This design was run with modified .lib files in place of the original ASAP7 PDK's. Gate delays, capacitances and power were changed (see the excerpt below), so these are not the results of the original ASAP7. The PDK's .lef, .gds and wire RC files are unchanged.

--- config.mk ---
export PLATFORM = asap7
export DESIGN_NAME = block_sync
export DESIGN_NICKNAME = d
export VERILOG_FILES = /design/src/rtl/block_sync.sv
export SDC_FILE = /design/constraint.sdc
export NUM_CORES = 1
export LEC_CHECK = 0
export BUFFER_PORTS_ARGS = -buffer_cell BUFx3_ASAP7_75t_R
export CORE_ASPECT_RATIO = 0.5
export CORE_MARGIN = 2.5
export CORE_UTILIZATION = 60
export CORNER = TC
export CTS_CLUSTER_DIAMETER = 5
export DETAILED_ROUTE_END_ITERATION = 6
export HOLD_SLACK_MARGIN = 8.0
export PLACE_DENSITY = 0.92
export SETUP_SLACK_MARGIN = 40.0
export SKIP_CTS_REPAIR_TIMING = 1
export SYNTH_ARGS = -nofsm -noshare
export SYNTH_HDL_FRONTEND = slang
export SYNTH_SLANG_ARGS = --single-unit
export TC_NLDM_LIB_FILES = /design/modified/asap7sc7p5t_AO_RVT_TT_nldm_211120.lib /design/modified/asap7sc7p5t_INVBUF_RVT_TT_nldm_220122.lib /design/modified/asap7sc7p5t_OA_RVT_TT_nldm_211120.lib /design/modified/asap7sc7p5t_SIMPLE_RVT_TT_nldm_211120.lib /design/modified/asap7sc7p5t_SEQ_RVT_TT_nldm_220123.lib
--- constraint.sdc ---
# times in ps, capacitances in fF
create_clock -name rx_clk -period 853 [get_ports rx_clk]
set_clock_uncertainty 10 [all_clocks]
set_input_delay 85.3 -clock rx_clk [delete_from_list [all_inputs] [get_ports rx_clk]]
set_output_delay 85.3 -clock rx_clk [all_outputs]
set_load 2 [all_outputs]
--- src/rtl/block_sync.sv ---
// ---------------------------------------------------------------------------
// block_sync
// 64b/66b block synchroniser. Raw 66-bit words arrive from the gearbox at an
// arbitrary bit alignment. The block locates the 2-bit sync header by slipping
// a bit offset one position at a time. Once locked, it forwards each aligned
// block downstream and watches for too many bad headers in a test window.
//
// Ports
//   rx_clk          : single clock, all state on its rising edge
//   rx_rst          : asynchronous active-low reset
//   data_in         : raw word from the gearbox
//   data_valid_in   : data_in valid
//   data_ready_out  : block accepts data_in (combinational)
//   data_out        : aligned block, [65:64] sync header, [63:0] payload
//   data_valid_out  : data_out valid
//   data_ready_in   : downstream accepts data_out
//   block_lock      : registered lock status
//   slip            : one-cycle pulse on each alignment slip
//   bit_offset      : current alignment offset, 0..65
// ---------------------------------------------------------------------------
module block_sync #(
    parameter int DATA_WIDTH   = 66,
    parameter int SH_CNT_MAX   = 64,
    parameter int SH_INVLD_MAX = 16
) (
    input  logic                  rx_clk,
    input  logic                  rx_rst,
    input  logic [DATA_WIDTH-1:0] data_in,
    input  logic                  data_valid_in,
    output logic                  data_ready_out,
    output logic [DATA_WIDTH-1:0] data_out,
    output logic                  data_valid_out,
    input  logic                  data_ready_in,
    output logic                  block_lock,
    output logic                  slip,
    output logic [6:0]            bit_offset
);

    localparam logic [6:0] CNT_MAX_C   = 7'(SH_CNT_MAX);
    localparam logic [4:0] INVLD_MAX_C = 5'(SH_INVLD_MAX);
    localparam logic [6:0] OFFSET_MAX  = 7'd65;

    logic [DATA_WIDTH-1:0]   prev_word_q, prev_word_d;
    logic [DATA_WIDTH-1:0]   data_out_q, data_out_d;
    logic                    data_valid_out_q, data_valid_out_d;
    logic                    block_lock_q, block_lock_d;
    logic                    slip_q, slip_d;
    logic [6:0]              bit_offset_q, bit_offset_d;
    logic [6:0]              sh_cnt_q, sh_cnt_d;
    logic [4:0]              sh_invld_cnt_q, sh_invld_cnt_d;
    logic                    primed_q, primed_d;

    logic                    accept_s;
    logic [2*DATA_WIDTH-1:0] cat_s;
    logic [DATA_WIDTH-1:0]   window_s;
    logic                    sh_valid_s;
    logic [6:0]              sh_cnt_inc_s;
    logic [4:0]              sh_invld_inc_s;
    logic [6:0]              offset_next_s;

    // Handshake: a held output only blocks input while downstream is stalled.
    assign data_ready_out = data_ready_in | ~data_valid_out_q;
    assign accept_s       = data_valid_in & data_ready_out;

    // The previous word holds the older bits, so the window slides from the
    // previous word into the current one as the offset grows.
    assign cat_s          = {data_in, prev_word_q};
    assign window_s       = DATA_WIDTH'(cat_s >> bit_offset_q);
    assign sh_valid_s     = window_s[65] ^ window_s[64];
    assign sh_cnt_inc_s   = sh_cnt_q + 7'd1;
    assign sh_invld_inc_s = sh_invld_cnt_q + {4'd0, ~sh_valid_s};
    assign offset_next_s  = (bit_offset_q == OFFSET_MAX) ? 7'd0 : (bit_offset_q + 7'd1);

    // Next-state: priming, header test, lock tracking, slip and output load.
    always_comb begin
        prev_word_d      = prev_word_q;
        primed_d         = primed_q;
        block_lock_d     = block_lock_q;
        slip_d           = 1'b0;
        bit_offset_d     = bit_offset_q;
        sh_cnt_d         = sh_cnt_q;
        sh_invld_cnt_d   = sh_invld_cnt_q;
        data_out_d       = data_out_q;
        data_valid_out_d = data_valid_out_q;

        if (data_valid_out_q && data_ready_in) begin
            data_valid_out_d = 1'b0;
        end else begin
            data_valid_out_d = data_valid_out_q;
        end

        if (accept_s) begin
            prev_word_d = data_in;
            primed_d    = 1'b1;
            if (primed_q) begin
                if (block_lock_q) begin
                    // Output uses the lock state before this test updates it.
                    data_out_d       = window_s;
                    data_valid_out_d = 1'b1;
                    // Loss of lock takes priority over the window end.
                    if (sh_invld_inc_s == INVLD_MAX_C) begin
                        block_lock_d   = 1'b0;
                        slip_d         = 1'b1;
                        bit_offset_d   = offset_next_s;
                        sh_cnt_d       = 7'd0;
                        sh_invld_cnt_d = 5'd0;
                    end else if (sh_cnt_inc_s == CNT_MAX_C) begin
                        sh_cnt_d       = 7'd0;
                        sh_invld_cnt_d = 5'd0;
                    end else begin
                        sh_cnt_d       = sh_cnt_inc_s;
                        sh_invld_cnt_d = sh_invld_inc_s;
                    end
                end else begin
                    if (!sh_valid_s) begin
                        slip_d         = 1'b1;
                        bit_offset_d   = offset_next_s;
                        sh_cnt_d       = 7'd0;
                        sh_invld_cnt_d = 5'd0;
                    end else if (sh_cnt_inc_s == CNT_MAX_C) begin
                        block_lock_d   = 1'b1;
                        sh_cnt_d       = 7'd0;
                        sh_invld_cnt_d = 5'd0;
                    end else begin
                        sh_cnt_d       = sh_cnt_inc_s;
                    end
                end
            end else begin
                primed_d = 1'b1;
            end
        end else begin
            prev_word_d = prev_word_q;
        end
    end

    // State registers with asynchronous active-low reset.
    always_ff @(posedge rx_clk or negedge rx_rst) begin
        if (!rx_rst) begin
            prev_word_q      <= {DATA_WIDTH{1'b0}};
            primed_q         <= 1'b0;
            block_lock_q     <= 1'b0;
            slip_q           <= 1'b0;
            bit_offset_q     <= 7'd0;
            sh_cnt_q         <= 7'd0;
            sh_invld_cnt_q   <= 5'd0;
            data_out_q       <= {DATA_WIDTH{1'b0}};
            data_valid_out_q <= 1'b0;
        end else begin
            prev_word_q      <= prev_word_d;
            primed_q         <= primed_d;
            block_lock_q     <= block_lock_d;
            slip_q           <= slip_d;
            bit_offset_q     <= bit_offset_d;
            sh_cnt_q         <= sh_cnt_d;
            sh_invld_cnt_q   <= sh_invld_cnt_d;
            data_out_q       <= data_out_d;
            data_valid_out_q <= data_valid_out_d;
        end
    end

    assign data_out       = data_out_q;
    assign data_valid_out = data_valid_out_q;
    assign block_lock     = block_lock_q;
    assign slip           = slip_q;
    assign bit_offset     = bit_offset_q;

endmodule

--- asap7_excerpts/config.mk ---
# Excerpt of asap7/config.mk
# A value set with ?= is a default, which the design's own settings replace.
export DONT_USE_CELLS          = *x1p*_ASAP7* *xp*_ASAP7*
export DONT_USE_CELLS          += SDF* ICG*
export PLACE_DENSITY ?= 0.60
export MIN_ROUTING_LAYER       ?= M2
export MIN_CLK_ROUTING_LAYER   ?= M4
export MAX_ROUTING_LAYER       ?= M7
--- asap7_excerpts/tech.lef ---
# Excerpt of asap7/lef/asap7_tech_1x_201209.lef
LAYER M2
  TYPE ROUTING ;
  DIRECTION HORIZONTAL ;
  WIDTH 0.018 ;
  PITCH 0.045 0.036 ;
END M2
LAYER M3
  TYPE ROUTING ;
  DIRECTION VERTICAL ;
  PITCH 0.036 ;
  WIDTH 0.018 ;
END M3
LAYER M4
  TYPE ROUTING ;
  DIRECTION HORIZONTAL ;
  PITCH 0.048 ;
  WIDTH 0.024 ;
END M4
LAYER M5
  TYPE ROUTING ;
  DIRECTION VERTICAL ;
  PITCH 0.048 ;
  WIDTH 0.024 ;
END M5
LAYER M6
  TYPE ROUTING ;
  DIRECTION HORIZONTAL ;
  PITCH 0.064 ;
  WIDTH 0.032 ;
END M6
LAYER M7
  TYPE ROUTING ;
  DIRECTION VERTICAL ;
  PITCH 0.064 ;
  WIDTH 0.032 ;
  TYPE ROUTING ;
  DIRECTION VERTICAL ;
END M7
# Excerpt of asap7/lef/asap7sc7p5t_28_R_1x_220121a.lef
SITE asap7sc7p5t
  CLASS CORE ;
  SIZE 0.054 BY 0.270 ;
END asap7sc7p5t
--- asap7_excerpts/setRC.tcl ---
# Excerpt of asap7/setRC.tcl
# Resistance in kohm and capacitance in fF, per um of wire. Final timing uses extracted values instead.
set_layer_rc -layer M2 -resistance 4.62311E-02 -capacitance 1.84542E-01
set_layer_rc -layer M3 -resistance 3.63251E-02 -capacitance 1.53955E-01
set_layer_rc -layer M4 -resistance 2.03083E-02 -capacitance 1.89434E-01
set_layer_rc -layer M5 -resistance 1.93005E-02 -capacitance 1.71593E-01
set_layer_rc -layer M6 -resistance 1.18619E-02 -capacitance 1.76146E-01
set_layer_rc -layer M7 -resistance 1.25311E-02 -capacitance 1.47030E-01
set_wire_rc -signal -resistance 3.23151E-02 -capacitance 1.73323E-01
set_wire_rc -clock -resistance 5.13971E-02 -capacitance 1.44549E-01
--- asap7_excerpts/modified/cells.lib ---
/* modified .lib (not the original values) */
/* Excerpt of the modified library that the flow read. Cells: for some kinds of gate, the type with
   the most instances after synthesis (run 1). Some cells of the worst setup path after synthesis
   (run 1) are included. Some of that path's arcs have their delay table, with only the index points
   near the path's slews and loads. The other tables are samples, cut to their first index points.
   All files have the units and conditions of the first. Other cells, attributes and tables are
   omitted. */
/* /design/modified/asap7sc7p5t_AO_RVT_TT_nldm_211120.lib (modified) */
library (asap7sc7p5t_AO_RVT_TT_nldm_211120) {
  delay_model : table_lookup;
  capacitive_load_unit (1,ff);
  leakage_power_unit : "1pW";
  time_unit : "1ps";
  voltage_unit : "1V";
  input_threshold_pct_fall : 50;
  input_threshold_pct_rise : 50;
  nom_voltage : 0.7;
  output_threshold_pct_fall : 50;
  output_threshold_pct_rise : 50;
  slew_lower_threshold_pct_fall : 10;
  slew_lower_threshold_pct_rise : 10;
  slew_upper_threshold_pct_fall : 90;
  slew_upper_threshold_pct_rise : 90;
  lu_table_template (delay_template_7x7_x1) {
    variable_1 : input_net_transition;
    variable_2 : total_output_net_capacitance;
  }
  power_lut_template (power_template_7x7_x1) {
    variable_1 : input_transition_time;
    variable_2 : total_output_net_capacitance;
  }
  cell (AO21x1_ASAP7_75t_R) {
    area : 0.08748;
    leakage_power () {
      value : 84.9331;
    }
    pin (Y) {
      direction : output;
      function : "(A1 * A2) + (B)";
      max_capacitance : 46.08;
      internal_power () {
        related_pin : "B";
        when : "(!A1 * !A2)";
        rise_power (power_template_7x7_x1) {
          index_1 ("5, 10");
          index_2 ("0.72, 1.44");
          values ( \
            "0.104104, 0.10828", \
            "0.0998194, 0.103759" \
          );
        }
      }
    }
    pin (A1) {
      direction : input;
      capacitance : 0.717272;
    }
    pin (A2) {
      direction : input;
      capacitance : 0.735326;
    }
    pin (B) {
      direction : input;
      capacitance : 0.736251;
    }
  }
  cell (AOI211x1_ASAP7_75t_R) {
    area : 0.17496;
    pin (Y) {
      direction : output;
      function : "(!A1 * !B * !C) + (!A2 * !B * !C)";
      max_capacitance : 46.08;
      timing () {
        related_pin : "A1";
        timing_sense : negative_unate;
        timing_type : combinational;
        cell_fall (delay_template_7x7_x1) {
          index_1 ("20, 40, 80");
          index_2 ("0.72, 1.44");
          values ( \
            "29.2366, 36.287", \
            "35.9499, 43.6516", \
            "46.1598, 55.5965" \
          );
        }
      }
    }
    pin (A1) {
      direction : input;
      capacitance : 1.05954;
    }
    pin (A2) {
      direction : input;
      capacitance : 1.16752;
    }
    pin (B) {
      direction : input;
      capacitance : 1.13607;
    }
    pin (C) {
      direction : input;
      capacitance : 1.24381;
    }
  }
}
/* /design/modified/asap7sc7p5t_INVBUF_RVT_TT_nldm_220122.lib (modified) */
library (asap7sc7p5t_INVBUF_RVT_TT_nldm_211120) {
  lu_table_template (delay_template_7x7_x1) {
    variable_1 : input_net_transition;
    variable_2 : total_output_net_capacitance;
  }
  cell (BUFx2_ASAP7_75t_R) {
    area : 0.0729;
    leakage_power () {
      value : 188.268;
    }
    pin (Y) {
      direction : output;
      function : "A";
      max_capacitance : 92.16;
    }
    pin (A) {
      direction : input;
      capacitance : 0.619764;
    }
  }
  cell (BUFx6f_ASAP7_75t_R) {
    area : 0.1458;
    pin (Y) {
      direction : output;
      function : "A";
      max_capacitance : 184.32;
      timing () {
        related_pin : "A";
        timing_sense : positive_unate;
        timing_type : combinational;
        cell_fall (delay_template_7x7_x1) {
          index_1 ("20, 40, 80");
          index_2 ("2.88, 5.76, 11.52");
          values ( \
            "19.9848, 22.0702, 25.6119", \
            "25.6373, 27.8262, 31.4909", \
            "33.4438, 35.8265, 39.6442" \
          );
        }
      }
    }
    pin (A) {
      direction : input;
      capacitance : 1.39533;
    }
  }
  cell (INVx1_ASAP7_75t_R) {
    area : 0.04374;
    leakage_power () {
      value : 35.2996;
    }
    pin (Y) {
      direction : output;
      function : "!A";
      max_capacitance : 46.08;
      timing () {
        related_pin : "A";
        timing_sense : negative_unate;
        timing_type : combinational;
        cell_rise (delay_template_7x7_x1) {
          index_1 ("80, 160");
          index_2 ("0.72, 1.44, 2.88");
          values ( \
            "29.939, 39.9351, 55.0118", \
            "40.5626, 54.3927, 75.3466" \
          );
        }
      }
    }
    pin (A) {
      direction : input;
      capacitance : 0.694319;
    }
  }
}
/* /design/modified/asap7sc7p5t_OA_RVT_TT_nldm_211120.lib (modified) */
library (asap7sc7p5t_OA_RVT_TT_nldm_211120) {
  lu_table_template (delay_template_7x7_x1) {
    variable_1 : input_net_transition;
    variable_2 : total_output_net_capacitance;
  }
  power_lut_template (power_template_7x7_x1) {
    variable_1 : input_transition_time;
    variable_2 : total_output_net_capacitance;
  }
  cell (OA211x2_ASAP7_75t_R) {
    area : 0.11664;
    leakage_power () {
      value : 164.784;
    }
    pin (Y) {
      direction : output;
      function : "(A1 * B * C) + (A2 * B * C)";
      max_capacitance : 92.16;
      internal_power () {
        related_pin : "C";
        when : "(!A1 * A2 * B)";
        rise_power (power_template_7x7_x1) {
          index_1 ("5, 10, 20");
          index_2 ("1.44, 2.88, 5.76");
          values ( \
            "0.144136, 0.148871, 0.15492", \
            "0.142627, 0.147468, 0.153932", \
            "0.141551, 0.146021, 0.152097" \
          );
        }
      }
    }
    pin (A1) {
      direction : input;
      capacitance : 0.449045;
    }
    pin (A2) {
      direction : input;
      capacitance : 0.475555;
    }
    pin (B) {
      direction : input;
      capacitance : 0.362307;
    }
    pin (C) {
      direction : input;
      capacitance : 0.372098;
    }
  }
  cell (OAI21x1_ASAP7_75t_R) {
    area : 0.11664;
    pin (Y) {
      direction : output;
      function : "(!A1 * !A2) + (!B)";
      max_capacitance : 46.08;
      timing () {
        related_pin : "A2";
        timing_sense : negative_unate;
        timing_type : combinational;
        cell_rise (delay_template_7x7_x1) {
          index_1 ("5, 10, 20, 40");
          index_2 ("2.88, 5.76, 11.52");
          values ( \
            "15.9771, 25.4589, 44.4083", \
            "17.1557, 26.6624, 45.6075", \
            "19.4277, 28.9427, 47.8589", \
            "23.7221, 33.4856, 52.5584" \
          );
        }
      }
    }
    pin (A1) {
      direction : input;
      capacitance : 1.02341;
    }
    pin (A2) {
      direction : input;
      capacitance : 0.876297;
    }
    pin (B) {
      direction : input;
      capacitance : 1.15063;
    }
  }
}
/* /design/modified/asap7sc7p5t_SIMPLE_RVT_TT_nldm_211120.lib (modified) */
library (asap7sc7p5t_SIMPLE_RVT_TT_nldm_211120) {
  lu_table_template (delay_template_7x7_x1) {
    variable_1 : input_net_transition;
    variable_2 : total_output_net_capacitance;
  }
  cell (AND3x1_ASAP7_75t_R) {
    area : 0.08748;
    leakage_power () {
      value : 135.018;
    }
    pin (Y) {
      direction : output;
      function : "(A * B * C)";
      max_capacitance : 46.08;
      timing () {
        related_pin : "A";
        timing_sense : positive_unate;
        timing_type : combinational;
        cell_rise (delay_template_7x7_x1) {
          index_1 ("40, 80, 160");
          index_2 ("0.72, 1.44, 2.88");
          values ( \
            "33.413, 37.5508, 44.6131", \
            "40.5292, 44.6753, 51.7954", \
            "50.5743, 54.869, 62.0794" \
          );
        }
      }
    }
    pin (A) {
      direction : input;
      capacitance : 0.690013;
    }
    pin (B) {
      direction : input;
      capacitance : 0.647028;
    }
    pin (C) {
      direction : input;
      capacitance : 0.646179;
    }
  }
  cell (NAND2x1_ASAP7_75t_R) {
    area : 0.08748;
    leakage_power () {
      value : 72.9884;
    }
    pin (Y) {
      direction : output;
      function : "(!A) + (!B)";
      max_capacitance : 46.08;
      timing () {
        related_pin : "A";
        timing_sense : negative_unate;
        timing_type : combinational;
        cell_fall (delay_template_7x7_x1) {
          index_1 ("20, 40, 80");
          index_2 ("1.44, 2.88");
          values ( \
            "17.0832, 22.864", \
            "21.2018, 27.9592", \
            "26.6668, 35.3148" \
          );
        }
      }
    }
    pin (A) {
      direction : input;
      capacitance : 1.32685;
    }
    pin (B) {
      direction : input;
      capacitance : 1.32704;
    }
  }
  cell (NOR2x1_ASAP7_75t_R) {
    area : 0.08748;
    leakage_power () {
      value : 108.323;
    }
    pin (Y) {
      direction : output;
      function : "(!A * !B)";
      max_capacitance : 46.08;
      timing () {
        related_pin : "A";
        timing_sense : negative_unate;
        timing_type : combinational;
        cell_rise (delay_template_7x7_x1) {
          index_1 ("5, 10, 20");
          index_2 ("0.72, 1.44");
          values ( \
            "8.45149, 11.0064", \
            "9.82071, 12.3957", \
            "11.9946, 14.86" \
          );
        }
      }
    }
    pin (A) {
      direction : input;
      capacitance : 0.931265;
    }
    pin (B) {
      direction : input;
      capacitance : 0.945977;
    }
  }
  cell (OR3x1_ASAP7_75t_R) {
    area : 0.08748;
    leakage_power () {
      value : 81.0049;
    }
    pin (Y) {
      direction : output;
      function : "(A) + (B) + (C)";
      max_capacitance : 46.08;
    }
    pin (A) {
      direction : input;
      capacitance : 0.556018;
    }
    pin (B) {
      direction : input;
      capacitance : 0.519878;
    }
    pin (C) {
      direction : input;
      capacitance : 0.520147;
    }
  }
  cell (OR4x1_ASAP7_75t_R) {
    area : 0.10206;
    pin (Y) {
      direction : output;
      function : "(A) + (B) + (C) + (D)";
      max_capacitance : 46.08;
      timing () {
        related_pin : "B";
        timing_sense : positive_unate;
        timing_type : combinational;
        cell_fall (delay_template_7x7_x1) {
          index_1 ("40, 80");
          index_2 ("1.44, 2.88, 5.76");
          values ( \
            "67.9597, 77.713, 93.9315", \
            "78.8827, 88.9197, 105.593" \
          );
        }
      }
    }
    pin (A) {
      direction : input;
      capacitance : 0.560404;
    }
    pin (B) {
      direction : input;
      capacitance : 0.518744;
    }
    pin (C) {
      direction : input;
      capacitance : 0.51491;
    }
    pin (D) {
      direction : input;
      capacitance : 0.533198;
    }
  }
  cell (TIEHIx1_ASAP7_75t_R) {
    area : 0.04374;
    leakage_power () {
      value : 0.982053;
    }
    pin (H) {
      direction : output;
      function : "1";
    }
  }
  cell (XNOR2x2_ASAP7_75t_R) {
    area : 0.16038;
    leakage_power () {
      value : 305.133;
    }
    pin (Y) {
      direction : output;
      function : "(A * B) + (!A * !B)";
      max_capacitance : 92.16;
      timing () {
        related_pin : "A";
        timing_sense : positive_unate;
        timing_type : combinational;
        when : "B";
        cell_rise (delay_template_7x7_x1) {
          index_1 ("5, 10, 20");
          index_2 ("1.44, 2.88, 5.76");
          values ( \
            "20.5566, 24.0258, 29.9835", \
            "21.6404, 25.1092, 31.0681", \
            "23.7508, 27.2081, 33.1448" \
          );
        }
      }
    }
    pin (A) {
      direction : input;
      capacitance : 0.865663;
    }
    pin (B) {
      direction : input;
      capacitance : 0.83691;
    }
  }
}
/* /design/modified/asap7sc7p5t_SEQ_RVT_TT_nldm_220123.lib (modified) */
library (asap7sc7p5t_SEQ_RVT_TT_nldm_220123) {
  lu_table_template (delay_template_7x7) {
    variable_1 : input_net_transition;
    variable_2 : total_output_net_capacitance;
  }
  power_lut_template (passive_power_template_7x1) {
    variable_1 : input_transition_time;
  }
  cell (DFFASRHQNx1_ASAP7_75t_R) {
    area : 0.37908;
    leakage_power () {
      value : 302.983;
    }
    pin (QN) {
      direction : output;
      function : "IQN";
      max_capacitance : 46.08;
      timing () {
        related_pin : "CLK";
        timing_sense : non_unate;
        timing_type : rising_edge;
        cell_fall (delay_template_7x7) {
          index_1 ("5, 10, 20");
          index_2 ("1.44, 2.88, 5.76");
          values ( \
            "94.7568, 109.562, 131.452", \
            "97.5684, 112.381, 134.27", \
            "103.044, 117.859, 139.752" \
          );
        }
      }
    }
    pin (CLK) {
      direction : input;
      capacitance : 0.481415;
      internal_power () {
        when : "(!D * !RESETN * !SETN * !QN)";
        rise_power (passive_power_template_7x1) {
          index_1 ("5, 10, 20");
          values ( \
            "0.162879, 0.161106, 0.158129" \
          );
        }
      }
    }
    pin (D) {
      direction : input;
      capacitance : 0.584146;
    }
    pin (RESETN) {
      direction : input;
      capacitance : 0.769382;
    }
    pin (SETN) {
      direction : input;
      capacitance : 1.12263;
    }
    ff (IQN,IQNN) {
      clear : "!SETN";
      clocked_on : "CLK";
      next_state : "!D";
      preset : "!RESETN";
    }
  }
}
Results with the modified .lib:
### Word-level counts from Yosys, hierarchy flattened

Cells that the tools add are included.

* $add $sub $neg: 3
* equality and inequality tests: 6
* shift-type cells: 1
* multiplexer cells: 26
* bitwise gates (word level): 5
* reduce and logical (&&, ||, !) cells: 5

Operators with widths (number)
* 132-bit by 7-bit right shift with 66-bit output: 1
* 7-bit two-way mux: 8
* 5-bit two-way mux: 5
* 7-bit by 1-bit adder with 7-bit output, second input constant: 2
* 7-bit equality test, second input constant: 2
* 1-bit two-way mux: 13
* 3-bit AND reduction: 2
* 5-bit by 1-bit adder with 5-bit output: 1
* 5-bit equality test, second input constant: 1
* 4-bit AND reduction: 1
* 3-bit by 2-bit != test with 1-bit output, second input constant: 1
* 2-bit by 1-bit != test with 1-bit output, second input constant: 1
* 2-bit != test, second input constant: 1
* 1-bit inverter: 2
* 2-bit AND reduction: 1
* 1-bit AND: 1
* 1-bit logical AND: 1
* 1-bit bitwise OR: 1
* 1-bit XOR: 1

* flip-flop bits (word level): 155
* input bits: 70

### Longest topological paths before layout

Gate-level depths: netlist (run 1).

* depth after elaboration: 9
* mapped depth: 17

### Least setup slack after synthesis (run 1)

No wires, ideal clock.

* path type: reg-to-reg
* start: register bit_offset_q[0] (netlist: bit_offset[0])
* end: register sh_cnt_q[1]
* setup time: 36.8 ps
* data arrival time: 624.5 ps
* data required time: 806.2 ps
* path slack: 181.7 ps
* cell stages (with the launch flop): 14
* clock period less this slack: 671.3 ps
* cell sequence: DFFASRHQNx1 -> INVx1 -> BUFx2 -> BUFx2 -> AOI211x1 -> OR4x1 -> AOI22x1 -> NAND2x1 -> AO31x2 -> OA211x2 -> AO21x2 -> BUFx6f -> OAI21x1 -> AND3x1

* longest elaborated chain between the ends: 7
* elaborated cells between the ends (all ways): 8
* classes of those cells: 1 x add/sub; 1 x eq/ne; 1 x shift; 3 x mux; 2 x bitwise

Ends and longest elaborated chain
* from (decl): RTL line 48 `logic [6:0] bit_offset_q, bit_offset_d;`
* from (signal assigned): RTL line 153 `bit_offset_q <= bit_offset_d;`
* 132-bit by 7-bit right shift with 66-bit output *: RTL line 68 `assign window_s = DATA_WIDTH'(cat_s >> bit_offset_q);`
* 1-bit XOR *: RTL line 69 `assign sh_valid_s = window_s[65] ^ window_s[64];`
* 1-bit inverter: RTL line 71 `assign sh_invld_inc_s = sh_invld_cnt_q + {4'd0, ~sh_valid_s};`
* 5-bit by 1-bit adder with 5-bit output: RTL line 71
* 5-bit equality test: RTL line 101 `if (sh_invld_inc_s == INVLD_MAX_C) begin`
* 7-bit two-way mux: RTL line 101
* 7-bit two-way mux *: RTL line 96 `if (block_lock_q) begin`
* to (signal assigned): RTL line 154 `sh_cnt_q <= sh_cnt_d;`
* to (decl): RTL line 49 `logic [6:0] sh_cnt_q, sh_cnt_d;`

Mark *: on every way between the ends. The rest lies on a longest branch, timed or not.
A chain may end at the register's enable or synchronous reset.

### Final worst setup path (run 1)

* start: register bit_offset_q[1] (netlist: bit_offset[1])
* end: register sh_cnt_q[1]

The elaborated chain is that of the path after synthesis.

### The excerpt's cells in the synthesized netlist (run 1)

Cells by type
* OA211x2: number 302, total area 35.225 um2
* AO21x1: number 253, total area 22.132 um2
* BUFx2: number 214, total area 15.601 um2
* NAND2x1: number 206, total area 18.021 um2
* OR3x1: number 201, total area 17.583 um2
* INVx1: number 193, total area 8.442 um2
* DFFASRHQNx1: number 155, total area 58.757 um2
* AND3x1: number 123, total area 10.760 um2
* OAI21x1: number 65, total area 7.582 um2
* NOR2x1: number 62, total area 5.424 um2
* AOI211x1: number 17, total area 2.974 um2
* OR4x1: number 14, total area 1.429 um2
* XNOR2x2: number 4, total area 0.642 um2
* BUFx6f: number 4, total area 0.583 um2
* TIEHIx1: number 1, total area 0.044 um2
* types not in the excerpt (30): number 548, total area 59.005 um2
* total: number 2362, total area 264.204 um2

### Slew, load and delay along the worst setup path after synthesis (run 1)

No wires, ideal clock.

* path type: reg-to-reg
* clock arrival at the launching flip-flop: 0.0 ps

Arcs
* DFFASRHQNx1: timing arc CLK->QN, edges rise->fall, input transition 0.0 ps, fanout 8, output load 4.87 fF, cell delay 121.9 ps, output arrival 121.9 ps
* INVx1: timing arc A->Y, edges fall->rise, input transition 82.8 ps, fanout 4, output load 2.42 fF, cell delay 50.9 ps, output arrival 172.7 ps
* BUFx2: timing arc A->Y, edges rise->rise, input transition 59.2 ps, fanout 10, output load 4.56 fF, cell delay 35.9 ps, output arrival 208.6 ps
* BUFx2: timing arc A->Y, edges rise->rise, input transition 23.5 ps, fanout 10, output load 4.91 fF, cell delay 28.9 ps, output arrival 237.5 ps
* AOI211x1: timing arc A1->Y, edges rise->fall, input transition 23.9 ps, fanout 1, output load 0.52 fF, cell delay 28.6 ps, output arrival 266.1 ps
* OR4x1: timing arc B->Y, edges fall->fall, input transition 43.4 ps, fanout 3, output load 2.61 fF, cell delay 76.8 ps, output arrival 342.9 ps
* AOI22x1: timing arc B1->Y, edges fall->rise, input transition 40.3 ps, fanout 2, output load 1.69 fF, cell delay 41.5 ps, output arrival 384.4 ps
* NAND2x1: timing arc A->Y, edges rise->fall, input transition 47.7 ps, fanout 3, output load 2.51 fF, cell delay 27.6 ps, output arrival 412.0 ps
* AO31x2: timing arc A2->Y, edges fall->fall, input transition 30.8 ps, fanout 5, output load 2.99 fF, cell delay 47.0 ps, output arrival 459.0 ps
* OA211x2: timing arc A2->Y, edges fall->fall, input transition 23.7 ps, fanout 1, output load 0.74 fF, cell delay 29.8 ps, output arrival 488.8 ps
* AO21x2: timing arc B->Y, edges fall->fall, input transition 11.2 ps, fanout 2, output load 2.67 fF, cell delay 49.1 ps, output arrival 537.9 ps
* BUFx6f: timing arc A->Y, edges fall->fall, input transition 26.3 ps, fanout 10, output load 6.54 fF, cell delay 24.4 ps, output arrival 562.3 ps
* OAI21x1: timing arc A2->Y, edges fall->rise, input transition 11.8 ps, fanout 8, output load 5.97 fF, cell delay 27.8 ps, output arrival 590.0 ps
* AND3x1: timing arc A->Y, edges rise->rise, input transition 50.5 ps, fanout 1, output load 0.58 fF, cell delay 34.5 ps, output arrival 624.5 ps

* data arrival time: 624.5 ps
* data required time: 806.2 ps
* path slack: 181.7 ps

Results with the modified .lib:
==> results.md, run 1 <==
* Port Buffers at 146
* Max-slew headroom at -7.94%
* RSZ-0062 raised after global routing: no
* Util after Layout at 65.6%
* Area fraction in compound gates after synthesis at 40.1%
* Final wirelength at roughly 8300 um
* Outcome: finished, violations left
* DPL Wire Length at 6310 um
* Seq/Total Area, Yosys at 22.2%
* Max-slew violations at 104
* Worst slack at placement at 70.4 ps
* FFs w/ async S/R, synth at 100%
* Worst skew pair latency at 84 ps
* Core Region at 431 sq um
* #FFs+latches synth at ~160
* DR pass1 iterations at 5
* Largest net degree at the start of global routing at between 100 and 150
* CP Class: reg -> reg
* RD Place Congestion at 0.710
* CP Cell Sequence: BUFx6f > BUFx10 > BUFx3 > OA211x2 > OA33x2 > AND3x1 > AO31x2 > OA211x2 > OA21x2 > NOR2x1 > AO21x2 > OAI21x1 > AND3x1
* Setup TNS at 0 ps
* Leak at between 200 and 250 nW
* R2R Path Start: bit_offset[1]$_DFFE_PN0P_
* CP endpoint kind: flop
* Synth Flop Type: DFFASRHQNx1
* H-tree lvl count at 4
* Row Count at 54
* Worst R2R End: sh_cnt_q[1]$_DFFE_PN0P_
* Most frequent cell after synthesis: OA211x2
* DR WL M3 at 3490 um
* Filler Cell Count at between 2000 and 2500
* Failing checks: slew limit
* Cell accounting for the most synthesized area: DFFASRHQNx1
* Post-synthesis cell type count at 45
* Crit. path cell count at 13
* DR WL M4 at ~2200 um
* Largest family of logic cells by synthesized area: compound AO/OA/AOI/OAI gates
* Post-synth top area share at between 20% and 30%
* TritonCTS clock tree: done
* GRT Total Usage at 13.8%
* Synth area leaders: DFFASRHQNx1 (22%), OA211x2 (13%), AO21x1 (8.4%)
* Slowest library cell on the worst path: DFFASRHQNx1
* Area growth syn-to-layout at 7.09%
* Placed cell count at ~2600
* Max frequency at roughly 1200 MHz
* Synth Warn # at 1
* First-pass GRT wire length at 11900 um
* Crit share post-route at 97.3%
* GR peak layer: M2
* Chip Height at 19.8 um
* Initial core utilization at 61.2%
* M2 WL at approximately 2200 um
* Grt M4 use at 10.2%
* Residual DRC at 0
* CP bufs+invs at 3
* FF-to-FF path depth at 13
* # diodes at 0
* XOR/XNOR Fraction of Synth Area at less than 1%
* GR Overflow Total at 0
* Setup-failing EPs final at 0
* Most common library cells after synthesis: OA211x2 (302), AO21x1 (253), BUFx2 (214)
* Detailed-route via count at about 25000
* Fin. Hold Viols at 0
* Share of cells above drive strength 1 at 36.6%
* Slack of the critical path at 23.0 ps
* M3 usage at 24.3%
* CTS clk-pin slew, worst paths at between 10 and 15 ps
* Area share of and/or/nand/nor cells after synthesis at about 28%
* Flop2flop setup slack at 23 ps
* Req. time, crit path at roughly 890 ps
* Longest Clk Path Bufs at 2
* Max FO, Critical Path at 100
* WP data arrival at 868 ps
* Mean post-synth cell area at 0.112 sq um
* VDD IR max at approximately 0.0046 V
* Minimum clock period at 830 ps
* Number of max-cap violations at 0
* Grt M2 use at 30.7%
* Total power at 2.96 mW
* Slew of the pin with the lowest slew margin at about 350 ps
* Total CTS buffers at 17
* Die X-Extent at roughly 35 um
* I/O Pins at 147
* Clock Sinks at approximately 160
* CTS Root Cell: BUFx8
* Cell Area, Synth at 264 sq um
* Slowest Stage Delay on Critical Path at 129 ps
* Die area at roughly 700 sq um
* WL per Instance at about 3.1 um
* Mapped Cells at 2362
* Starting DRT DRC Count at 1354
* Critical Path Source Type: flop
* Top cell family by delay on the critical path: compound AO/OA/AOI/OAI gates
* ANT nets after route at 0
* Post-route insts no fill at 2645
* Pwr dens at 10500 nW/um^2
* Vias in the first global route at around 20000
* Via density at 9.40
* NumNets Final at 2566
* Worst hold path type: in -> async
* Adder-Cell Fraction of Synth Area at 0%
## cells by family after synthesis
logic type,Yosys count
AO/OA/AOI/OAI,954
AND/OR/NAND/NOR,824
buffers and inverters,424
flip-flops,155
XOR/XNOR,4
other,1
## final cells by class
type / count / area (sq um) / area share [%]
tap: 136 / 3.97 / 1.40
clock buffer: 21 / 6.07 / 2.14
inverter: 196 / 8.92 / 3.15
tie: 155 / 6.78 / 2.40
sequential: 155 / 58.8 / 20.8
multi-input combinational: 1782 / 179 / 63.4
timing repair buffer: 189 / 17.4 / 6.16
clock inverter: 11 / 1.52 / 0.536
## how the worst max path moves through the flow
stage / start / to / slack (ps)
global placement: bit_offset[1]$_DFFE_PN0P_ / sh_cnt_q[1]$_DFFE_PN0P_ / 92
floorplan: bit_offset[0]$_DFFE_PN0P_ / sh_cnt_q[1]$_DFFE_PN0P_ / 182
finish: bit_offset[1]$_DFFE_PN0P_ / sh_cnt_q[1]$_DFFE_PN0P_ / 23
CTS: bit_offset[1]$_DFFE_PN0P_ / bit_offset[0]$_DFFE_PN0P_ / 59
global route: bit_offset[1]$_DFFE_PN0P_ / sh_cnt_q[1]$_DFFE_PN0P_ / 42
detailed placement: bit_offset[1]$_DFFE_PN0P_ / sh_cnt_q[1]$_DFFE_PN0P_ / 70
## where the power goes
group	switching [mW]	internal (mW)	total [mW]
logic	1.50	0.982	2.48
registers	0.0689	0.194	0.263
clock network	0.113	0.103	0.216
## sequential cells by signal (all words and copies together) (netlist names), 5 cells and up
| register | flops |
|---|---|
| bit_offset | 7 |
| data_out | 66 |
| prev_word_q | 66 |
| sh_cnt_q | 7 |
| sh_invld_cnt_q | 5 |
## layer usage
metal,part of all wire [%],vias up
M4,26,412
M6,0.75,0
M7,0,-
M5,4.0,46
M2,27,12569
M1,-,8566
M3,42,3275
## per-stage QoR
| stage | hold slack, ps | instance area, sq um |
|---|---|---|
| after floorplan | 40.8 | 271 |
| after global placement | 81.7 | 275 |
| after detailed placement | 82.1 | 275 |
| after CTS | -5.86 | 283 |
| after global routing | 20.1 | 283 |
| final | 18.4 | 283 |
## worst register-to-register path, stage by stage (launching register included)
cell         delay (ps)
DFFASRHQNx1         129
BUFx6f               47
BUFx10               45
BUFx3               132
OA211x2              46
OA33x2               30
AND3x1               41
AO31x2               55
OA211x2              24
OA21x2               23
NOR2x1               32
AO21x2               90
OAI21x1              46
AND3x1               45
## cell usage in the layout, fill, tap and decap left out, drive strengths merged, types with 3 or more instances in the layout
master / Yosys / routed
AOI21: 88 / 88
AO221: 29 / 29
OA21: 147 / 147
AOI22: 4 / 4
XNOR2: 4 / 4
OA31: 3 / 3
OAI21: 65 / 65
NAND2: 206 / 206
AOI211: 17 / 17
AND2: 123 / 123
OR2: 82 / 82
OR4: 14 / 14
BUF: 228 / 210
DFFASRHQN: 155 / 155
TIEHI: 1 / 155
AND4: 3 / 3
OA33: 7 / 7
OAI22: 6 / 6
AO32: 4 / 4
OA22: 11 / 11
AND3: 123 / 123
AO21: 254 / 254
OR3: 201 / 201
NOR3: 4 / 4
AO31: 5 / 5
AO22: 7 / 7
NOR2: 62 / 62
OA211: 302 / 302
INV: 196 / 205
(Power assumes the default switching activity.)
==> inputs of run 2 (changes only) <==
--- a/config.mk
+++ b/config.mk
@@ -5,7 +5,7 @@
 export SDC_FILE = /design/constraint.sdc
 export NUM_CORES = 1
 export LEC_CHECK = 0
-export BUFFER_PORTS_ARGS = -buffer_cell BUFx3_ASAP7_75t_R
+export BUFFER_PORTS_ARGS = -buffer_cell BUFx2_ASAP7_75t_R
 export CORE_ASPECT_RATIO = 0.5
 export CORE_MARGIN = 2.5
 export CORE_UTILIZATION = 60
==> constraint.sdc (replaced) <==
# times in ps, capacitances in fF
create_clock -name rx_clk -period 853 [get_ports rx_clk]
set_clock_uncertainty 10 [all_clocks]
set_input_delay 127.95 -clock rx_clk [delete_from_list [all_inputs] [get_ports rx_clk]]
set_output_delay 127.95 -clock rx_clk [all_outputs]
set_load 2 [all_outputs]
Results with the modified .lib:
==> run 2 against run 1 <==
  * The run now ends clean
  * Core utilization rose by 0.46 points
  * Sequential power is essentially flat
  * Critical path depth up 5
  * Maximum frequency is 3.8% higher
  * Sequential share of layout area is 0.14 points lower
  * Register-to-register slack gained 30 ps
  * First-iteration DRC count up 4.4%
  * Clock-buffer cell count is 1 lower
  * Final cell count grew 0.68%
  * Critical path type unchanged
  * Highest routed layer is now M7
==> results.md, run 2 (same netlist as run 1, synthesis figures left out) <==
* Outcome: finished clean (was finished, violations left)
* Filler Cell Count at 1985 (was 2172)
* Max-slew headroom at 3.11% (was -7.94%)
* Final wirelength at 8520 um (was 8260 um)
* Clk pwr share at 7.1% (was 7.3%)
* Fin. Hold Viols at 0 (unchanged)
* Residual DRC at 0 (unchanged)
* H-tree lvl count at 4 (unchanged)
* CTS clk-pin slew, worst paths at 14 ps (about the same)
* DR WL M4 at 2240 um (was 2180 um)
* Slew of the pin with the lowest slew margin at 310 ps (was 345 ps)
* # diodes at 0 (unchanged)
* CTS Root Cell: BUFx8 (unchanged)
* First-pass GRT wire length at 11800 um (was 11900 um)
* Row Count at 54 (unchanged)
* Port Buffers at 146 (unchanged)
* Util after Layout at 66.0% (was 65.6%)
* CP endpoint kind: flop (unchanged)
* RD Place Congestion at 0.704 (was 0.710)
* Max-slew violations at 0 (was 104)
* GR Overflow Total at 0 (unchanged)
* Total CTS buffers at 17 (unchanged)
* Clock Sinks at 155 (unchanged)
* Via density at 9.48 (was 9.40)
* DPL Wire Length at 6230 um (was 6310 um)
* Sw Ratio at 57.0% (was 56.8%)
* Core Region at 431 sq um (unchanged)
* Starting DRT DRC Count at 1413 (was 1354)
* Chip Height at 19.8 um (unchanged)
* Vias in the first global route at 20065 (was 20375)
* Most common cell after layout, fill and taps aside: OA211x2 (unchanged)
* WL per Instance at 3.20 um (was 3.12 um)
* VDD IR max at 0.00474 V (was 0.00462 V)
* Die area at 688 sq um (unchanged)
* DR pass1 iterations at 5 (unchanged)
* Max frequency at 1250 MHz (was 1200 MHz)
* Placed cell areas at 273 sq um (was 275 sq um)
* NetSw at 1.71 mW (was 1.68 mW)
* Minimum clock period at 800 ps (was 830 ps)
* Longest Clk Path Bufs at 2 (unchanged)
* Crit share post-route at 93.7% (was 97.3%)
* Largest net degree at the start of global routing at 302 (was 132)
* Setup-failing EPs final at 0 (unchanged)
* Pwr dens at 10500 nW/um^2 (about the same)
* M2 WL at 2200 um (about the same)
* ANT nets after route at 0 (unchanged)
* Detailed-route via count at 25242 (was 24868)
* Worst skew pair latency at 90 ps (was 84 ps)
* NumNets Final at 2584 (was 2566)
* Top Layer Used: M7 (was M6)
* Max FO, Critical Path at 20 (was 100)
* RSZ-0062 raised after global routing: no (unchanged)
* Hold_ws at 27.8 ps (was 18.4 ps)
* Share of total power in combinational logic at 84.1% (was 83.8%)
* Total power at 3.00 mW (was 2.96 mW)
* Area growth syn-to-layout at 7.83% (was 7.09%)
* Worst hold path type: in -> async (unchanged)
* Final Instance Area at 285 sq um (was 283 sq um)
* CP Class: reg -> reg (unchanged)
* GRT Total Usage at 13.7% (was 13.8%)
* Number of max-cap violations at 0 (unchanged)
* Initial core utilization at 61.2% (unchanged)
* Die X-Extent at 34.7 um (unchanged)
* Setup TNS at 0 ps (unchanged)
* Req. time, crit path at 884 ps (was 890 ps)
* DR WL M3 at 3640 um (was 3490 um)
* Critical Path Source Type: flop (unchanged)
* TritonCTS clock tree: done (unchanged)
* Most frequent cells in the layout: OA211x2 (302), AO21x1 (253), NAND2x1 (206) (unchanged)
* Share of cells above drive strength 1 at 37.1% (was 36.6%)
* Leak at 220 nW (was 217 nW)
* WP data arrival at 831 ps (was 868 ps)
* Sequential Power Share at 8.7% (was 8.9%)
* Internal Pwr Total at 1.29 mW (was 1.28 mW)
* I/O Pins at 147 (unchanged)
==> run 2: changes by cell type in the layout (fill, tap and decap cells not counted), sizes merged <==
cell	change
CKINVDC	-1
BUF	+17
INV	+2
==> run 2: layout make-up <==
| class | instances | area, sq um | area share [%] |
|---|---|---|---|
| Multi-Input combinational cell | 1782 | 180 | 63.0 |
| Tap cell | 136 | 3.97 | 1.39 |
| Inverter | 196 | 8.91 | 3.13 |
| Sequential cell | 155 | 58.8 | 20.6 |
| Tie cell | 155 | 6.78 | 2.38 |
| Timing Repair Buffer | 207 | 19.6 | 6.89 |
| Clock inverter | 12 | 1.39 | 0.486 |
| Clock buffer | 20 | 5.86 | 2.06 |
==> run 2: power by group through the flow <==
| stage | combinational [mW] | clock, mW | sequential, mW |
|---|---|---|---|
| 2_1_floorplan | 2.03 | 0 | 0.252 |
| 3_3_place_gp | 2.34 | 0 | 0.262 |
| 3_5_place_dp | 2.37 | 0 | 0.264 |
| 4_1_cts | 2.38 | 0.214 | 0.262 |
| 5_1_grt | 2.56 | 0.222 | 0.267 |
| 6_report | 2.53 | 0.215 | 0.262 |
==> run 2: final timing paths <==
kind / start / endpoint / slack, ps / cells past startpoint
min in group rx_clk: data_in[43] / prev_word_q[43]$_DFFE_PN0P_ / 67 / 2
setup reg to reg: bit_offset[1]$_DFFE_PN0P_ / bit_offset[6]$_DFFE_PN0P_ / 53 / 18
max in group asynchronous: rx_rst / prev_word_q[27]$_DFFE_PN0P_ / 660 / 2
hold reg to reg: sh_cnt_q[2]$_DFFE_PN0P_ / sh_cnt_q[2]$_DFFE_PN0P_ / 84 / 1
hold / removal: rx_rst / data_out[44]$_DFFE_PN0P_ / 28 / 1
setup / recovery: bit_offset[1]$_DFFE_PN0P_ / bit_offset[6]$_DFFE_PN0P_ / 53 / 18
==> run 2: critical path, stage by stage, from the launching register on <==
cell and delay [ps]:
DFFASRHQNx1 90, BUFx3 29, BUFx24 27, BUFx24 29, BUFx24 32, BUFx3 20, BUFx3 18, NAND2x1 18
OA21x2 28, AOI211x1 35, OR4x1 92, AOI22x1 55, NAND2x1 35, AO31x2 59, NOR2x2 28, AO21x2 66
OAI21x1 30, BUFx3 31, OAI22x1 11
==> run 2: per-layer routing <==
layer	GRT usage (%)	up-vias
M5	3.09	54
M6	0.410	2
M7	0	-
M1	-	8602
M3	23.9	3612
M4	9.58	464
M2	30.6	12508
==> run 2: through the flow <==
step	std cells	setup slack, ps
final	2663	53.4
after global routing	2663	43.3
after CTS	2638	26.2
after detailed placement	2606	30.1
after global placement	2606	38.2
after floorplan	2516	182
==> inputs of run 3 (changes only) <==
--- a/config.mk
+++ b/config.mk
@@ -10,9 +10,11 @@
 export CORE_MARGIN = 2.5
 export CORE_UTILIZATION = 60
 export CORNER = TC
+export CTS_BUF_LIST = BUFx2_ASAP7_75t_R
 export CTS_CLUSTER_DIAMETER = 5
 export DETAILED_ROUTE_END_ITERATION = 6
 export HOLD_SLACK_MARGIN = 8.0
+export MAX_ROUTING_LAYER = M5
 export PLACE_DENSITY = 0.92
 export SETUP_SLACK_MARGIN = 40.0
 export SKIP_CTS_REPAIR_TIMING = 1
==> constraint.sdc (replaced) <==
# times in ps, capacitances in fF
create_clock -name rx_clk -period 853 [get_ports rx_clk]
set_clock_uncertainty 10 [all_clocks]
set_input_delay 85.3 -clock rx_clk [delete_from_list [all_inputs] [get_ports rx_clk]]
set_output_delay 85.3 -clock rx_clk [all_outputs]
set_load 2 [all_outputs]
Results with the modified .lib:
==> run 3 against run 2 <==
  * The flow now finishes with violations (slew limit)
  * Critical path depth is 7 lower
  * Clock power fell by 50%
  * Worst setup slack worse by 49 ps
  * Combinational power fell by 2%
  * Cell area decreased by 1.5%
  * Hold slack lost 17 ps
  * Register-to-register slack worse by 49 ps
  * Routed wire length decreased by 3.5%
  * Via count decreased by 0.92%
  * Clock-buffer cell count decreased by 2
  * Final cell count grew 1.5%
  * Critical path type unchanged
  * Largest cell class unchanged
==> results.md, run 3 (same netlist as run 1, synthesis figures left out) <==
* Max frequency at 1180 MHz (was 1250 MHz)
* WP data arrival at 908 ps (was 831 ps)
* RSZ-0062 raised after global routing: yes (was no)
* Die area at 688 sq um (unchanged)
* Flop2flop setup slack at 4 ps (was 53 ps)
* Residual DRC at 0 (unchanged)
* CTS clk-pin slew, worst paths at 45 ps (was 14 ps)
* Clock Sinks at 155 (unchanged)
* Worst hold path type: in -> reg (was in -> async)
* Crit share post-route at 99.5% (was 93.7%)
* Pwr dens at 10100 nW/um^2 (was 10500 nW/um^2)
* Detailed-route via count at 25009 (was 25242)
* DR WL M4 at 2140 um (was 2240 um)
* Filler Cell Count at 2129 (was 1985)
* Outcome: finished, violations left (was finished clean)
* Chip Height at 19.8 um (unchanged)
* ANT nets after route at 0 (unchanged)
* GRT Total Usage at 17.5% (was 13.7%)
* Vias in the first global route at 19811 (was 20065)
* Placed cell count at 2605 (was 2606)
* NumNets Final at 2625 (was 2584)
* Util after Layout at 65.0% (was 66.0%)
* Total CTS buffers at 17 (unchanged)
* Most frequent cells in the layout: OA211x2 (302), AO21x1 (254), BUFx2 (222) (was OA211x2 (302), AO21x1 (253), NAND2x1 (206))
* H-tree lvl count at 4 (unchanged)
* Minimum clock period at 849 ps (was 800 ps)
* Area growth syn-to-layout at 6.17% (was 7.83%)
* Core Region at 431 sq um (unchanged)
* Most common cell after layout, fill and taps aside: OA211x2 (unchanged)
* Total power at 2.84 mW (was 3.00 mW)
* Setup-failing EPs final at 0 (unchanged)
* Port Buffers at 146 (unchanged)
* Req. time, crit path at 912 ps (was 884 ps)
* CP Class: reg -> reg (unchanged)
* Share of cells above drive strength 1 at 37.9% (was 37.1%)
* I/O Pins at 147 (unchanged)
* M2 WL at 2290 um (was 2200 um)
* Max-slew headroom at -4.65% (was 3.11%)
* Via density at 9.25 (was 9.48)
* Largest net degree at the start of global routing at 143 (was 302)
* Critical Path Source Type: flop (unchanged)
* Failing checks: slew limit
* Starting DRT DRC Count at 1311 (was 1413)
* First-pass GRT wire length at 11700 um (was 11800 um)
* Post-route insts no fill at 2703 (was 2663)
* Number of max-cap violations at 0 (unchanged)
* DPL Wire Length at 6250 um (was 6230 um)
* Leak at 205 nW (was 220 nW)
* VDD IR max at 0.00489 V (was 0.00474 V)
* Worst Hold Path Cells at 3
* FF-to-FF path depth at 11 (was 18)
* CTS Root Cell: BUFx2 (was BUFx8)
* TritonCTS clock tree: done (unchanged)
* GR Overflow Total at 0 (unchanged)
* Max-slew violations at 36 (was 0)
* Die X-Extent at 34.7 um (unchanged)
* Setup TNS at 0 ps (unchanged)
* WL per Instance at 3.04 um (was 3.20 um)
* FF+latch area at 58.8 sq um (unchanged)
* Final wirelength at 8230 um (was 8520 um)
* RD Place Congestion at 0.834 (was 0.704)
* # diodes at 0 (unchanged)
* DR WL M3 at 3430 um (was 3640 um)
* Worst skew pair latency at 99 ps (was 90 ps)
* Area of the multi-input gates at 180 sq um (about the same)
* Slew of the pin with the lowest slew margin at 335 ps (was 310 ps)
* Fin. Hold Viols at 0 (unchanged)
* CP endpoint kind: flop (unchanged)
* Initial core utilization at 61.2% (unchanged)
* Longest Clk Path Bufs at 2 (unchanged)
* DR pass1 iterations at 5 (unchanged)
* Row Count at 54 (unchanged)
* Max FO, Critical Path at 142 (was 20)
-- run 3: changes by cell type in the layout (fill, tap and decap cells not counted), moves of 3 or more --
cell	previous run	this run
BUFx16f	23	0
BUFx2	145	222
BUFx24	3	0
BUFx3	37	25
INVx4	4	8
INVx5	5	2
-- run 3: per-stage QoR --
stage / instance area, sq um / worst slack [ps] / hold WS (ps)
floorplan: 271 / 182 / 40.8
global placement: 273 / 72.3 / 80.1
detailed placement: 273 / 46.0 / 80.9
CTS: 275 / 38.5 / -24.2
global route: 281 / 22.1 / 8.26
finish: 281 / 4.12 / 10.9
-- run 3: final cells by class --
cell class	count	share of cell area, %
multi-input cells	1783	64.0
flip-flops and latches	155	20.9
repair buffers	247	7.12
inverters	196	3.18
tie cells	155	2.42
well taps	136	1.41
clock buffers	18	0.468
clock inverters	13	0.447
-- run 3: path summary, 6_finish.rpt --
check,from,end
setup / recovery,bit_offset[0]$_DFFE_PN0P_,sh_cnt_q[1]$_DFFE_PN0P_
hold / removal,data_in[26],prev_word_q[26]$_DFFE_PN0P_
setup reg to reg,bit_offset[0]$_DFFE_PN0P_,sh_cnt_q[1]$_DFFE_PN0P_
hold reg to reg,sh_cnt_q[2]$_DFFE_PN0P_,sh_cnt_q[2]$_DFFE_PN0P_
max in group asynchronous,rx_rst,prev_word_q[26]$_DFFE_PN0P_
min in group asynchronous,rx_rst,data_out[65]$_DFFE_PN0P_
-- run 3: layer usage --
layer / global-route usage (%) / part of all wire (%)
M2: 32.1 / 28
M3: 23.4 / 42
M4: 7.89 / 26
M5: 2.94 / 4.3
M6: - / 0
M7: - / 0
-- run 3: critical path: stages (launching register included) --
cell and delay, ps:
DFFASRHQNx1 126, BUFx10 44, OA211x2 99, AOI211x1 31, OR4x1 60, AOI22x1 44, NAND2x1 49, AO31x2 60
NOR2x1 40, AO21x2 74, OAI21x1 38, AND3x1 42
-- run 3: power by group --
part / switching (mW) / total, mW / leakage [nW] / internal, mW
sequential: 0.0669 / 0.258 / 28.8 / 0.191
clock: 0.0897 / 0.108 / 2.50 / 0.0184
combinational: 1.50 / 2.48 / 174 / 0.973
total: 1.66 / 2.84 / 205 / 1.18
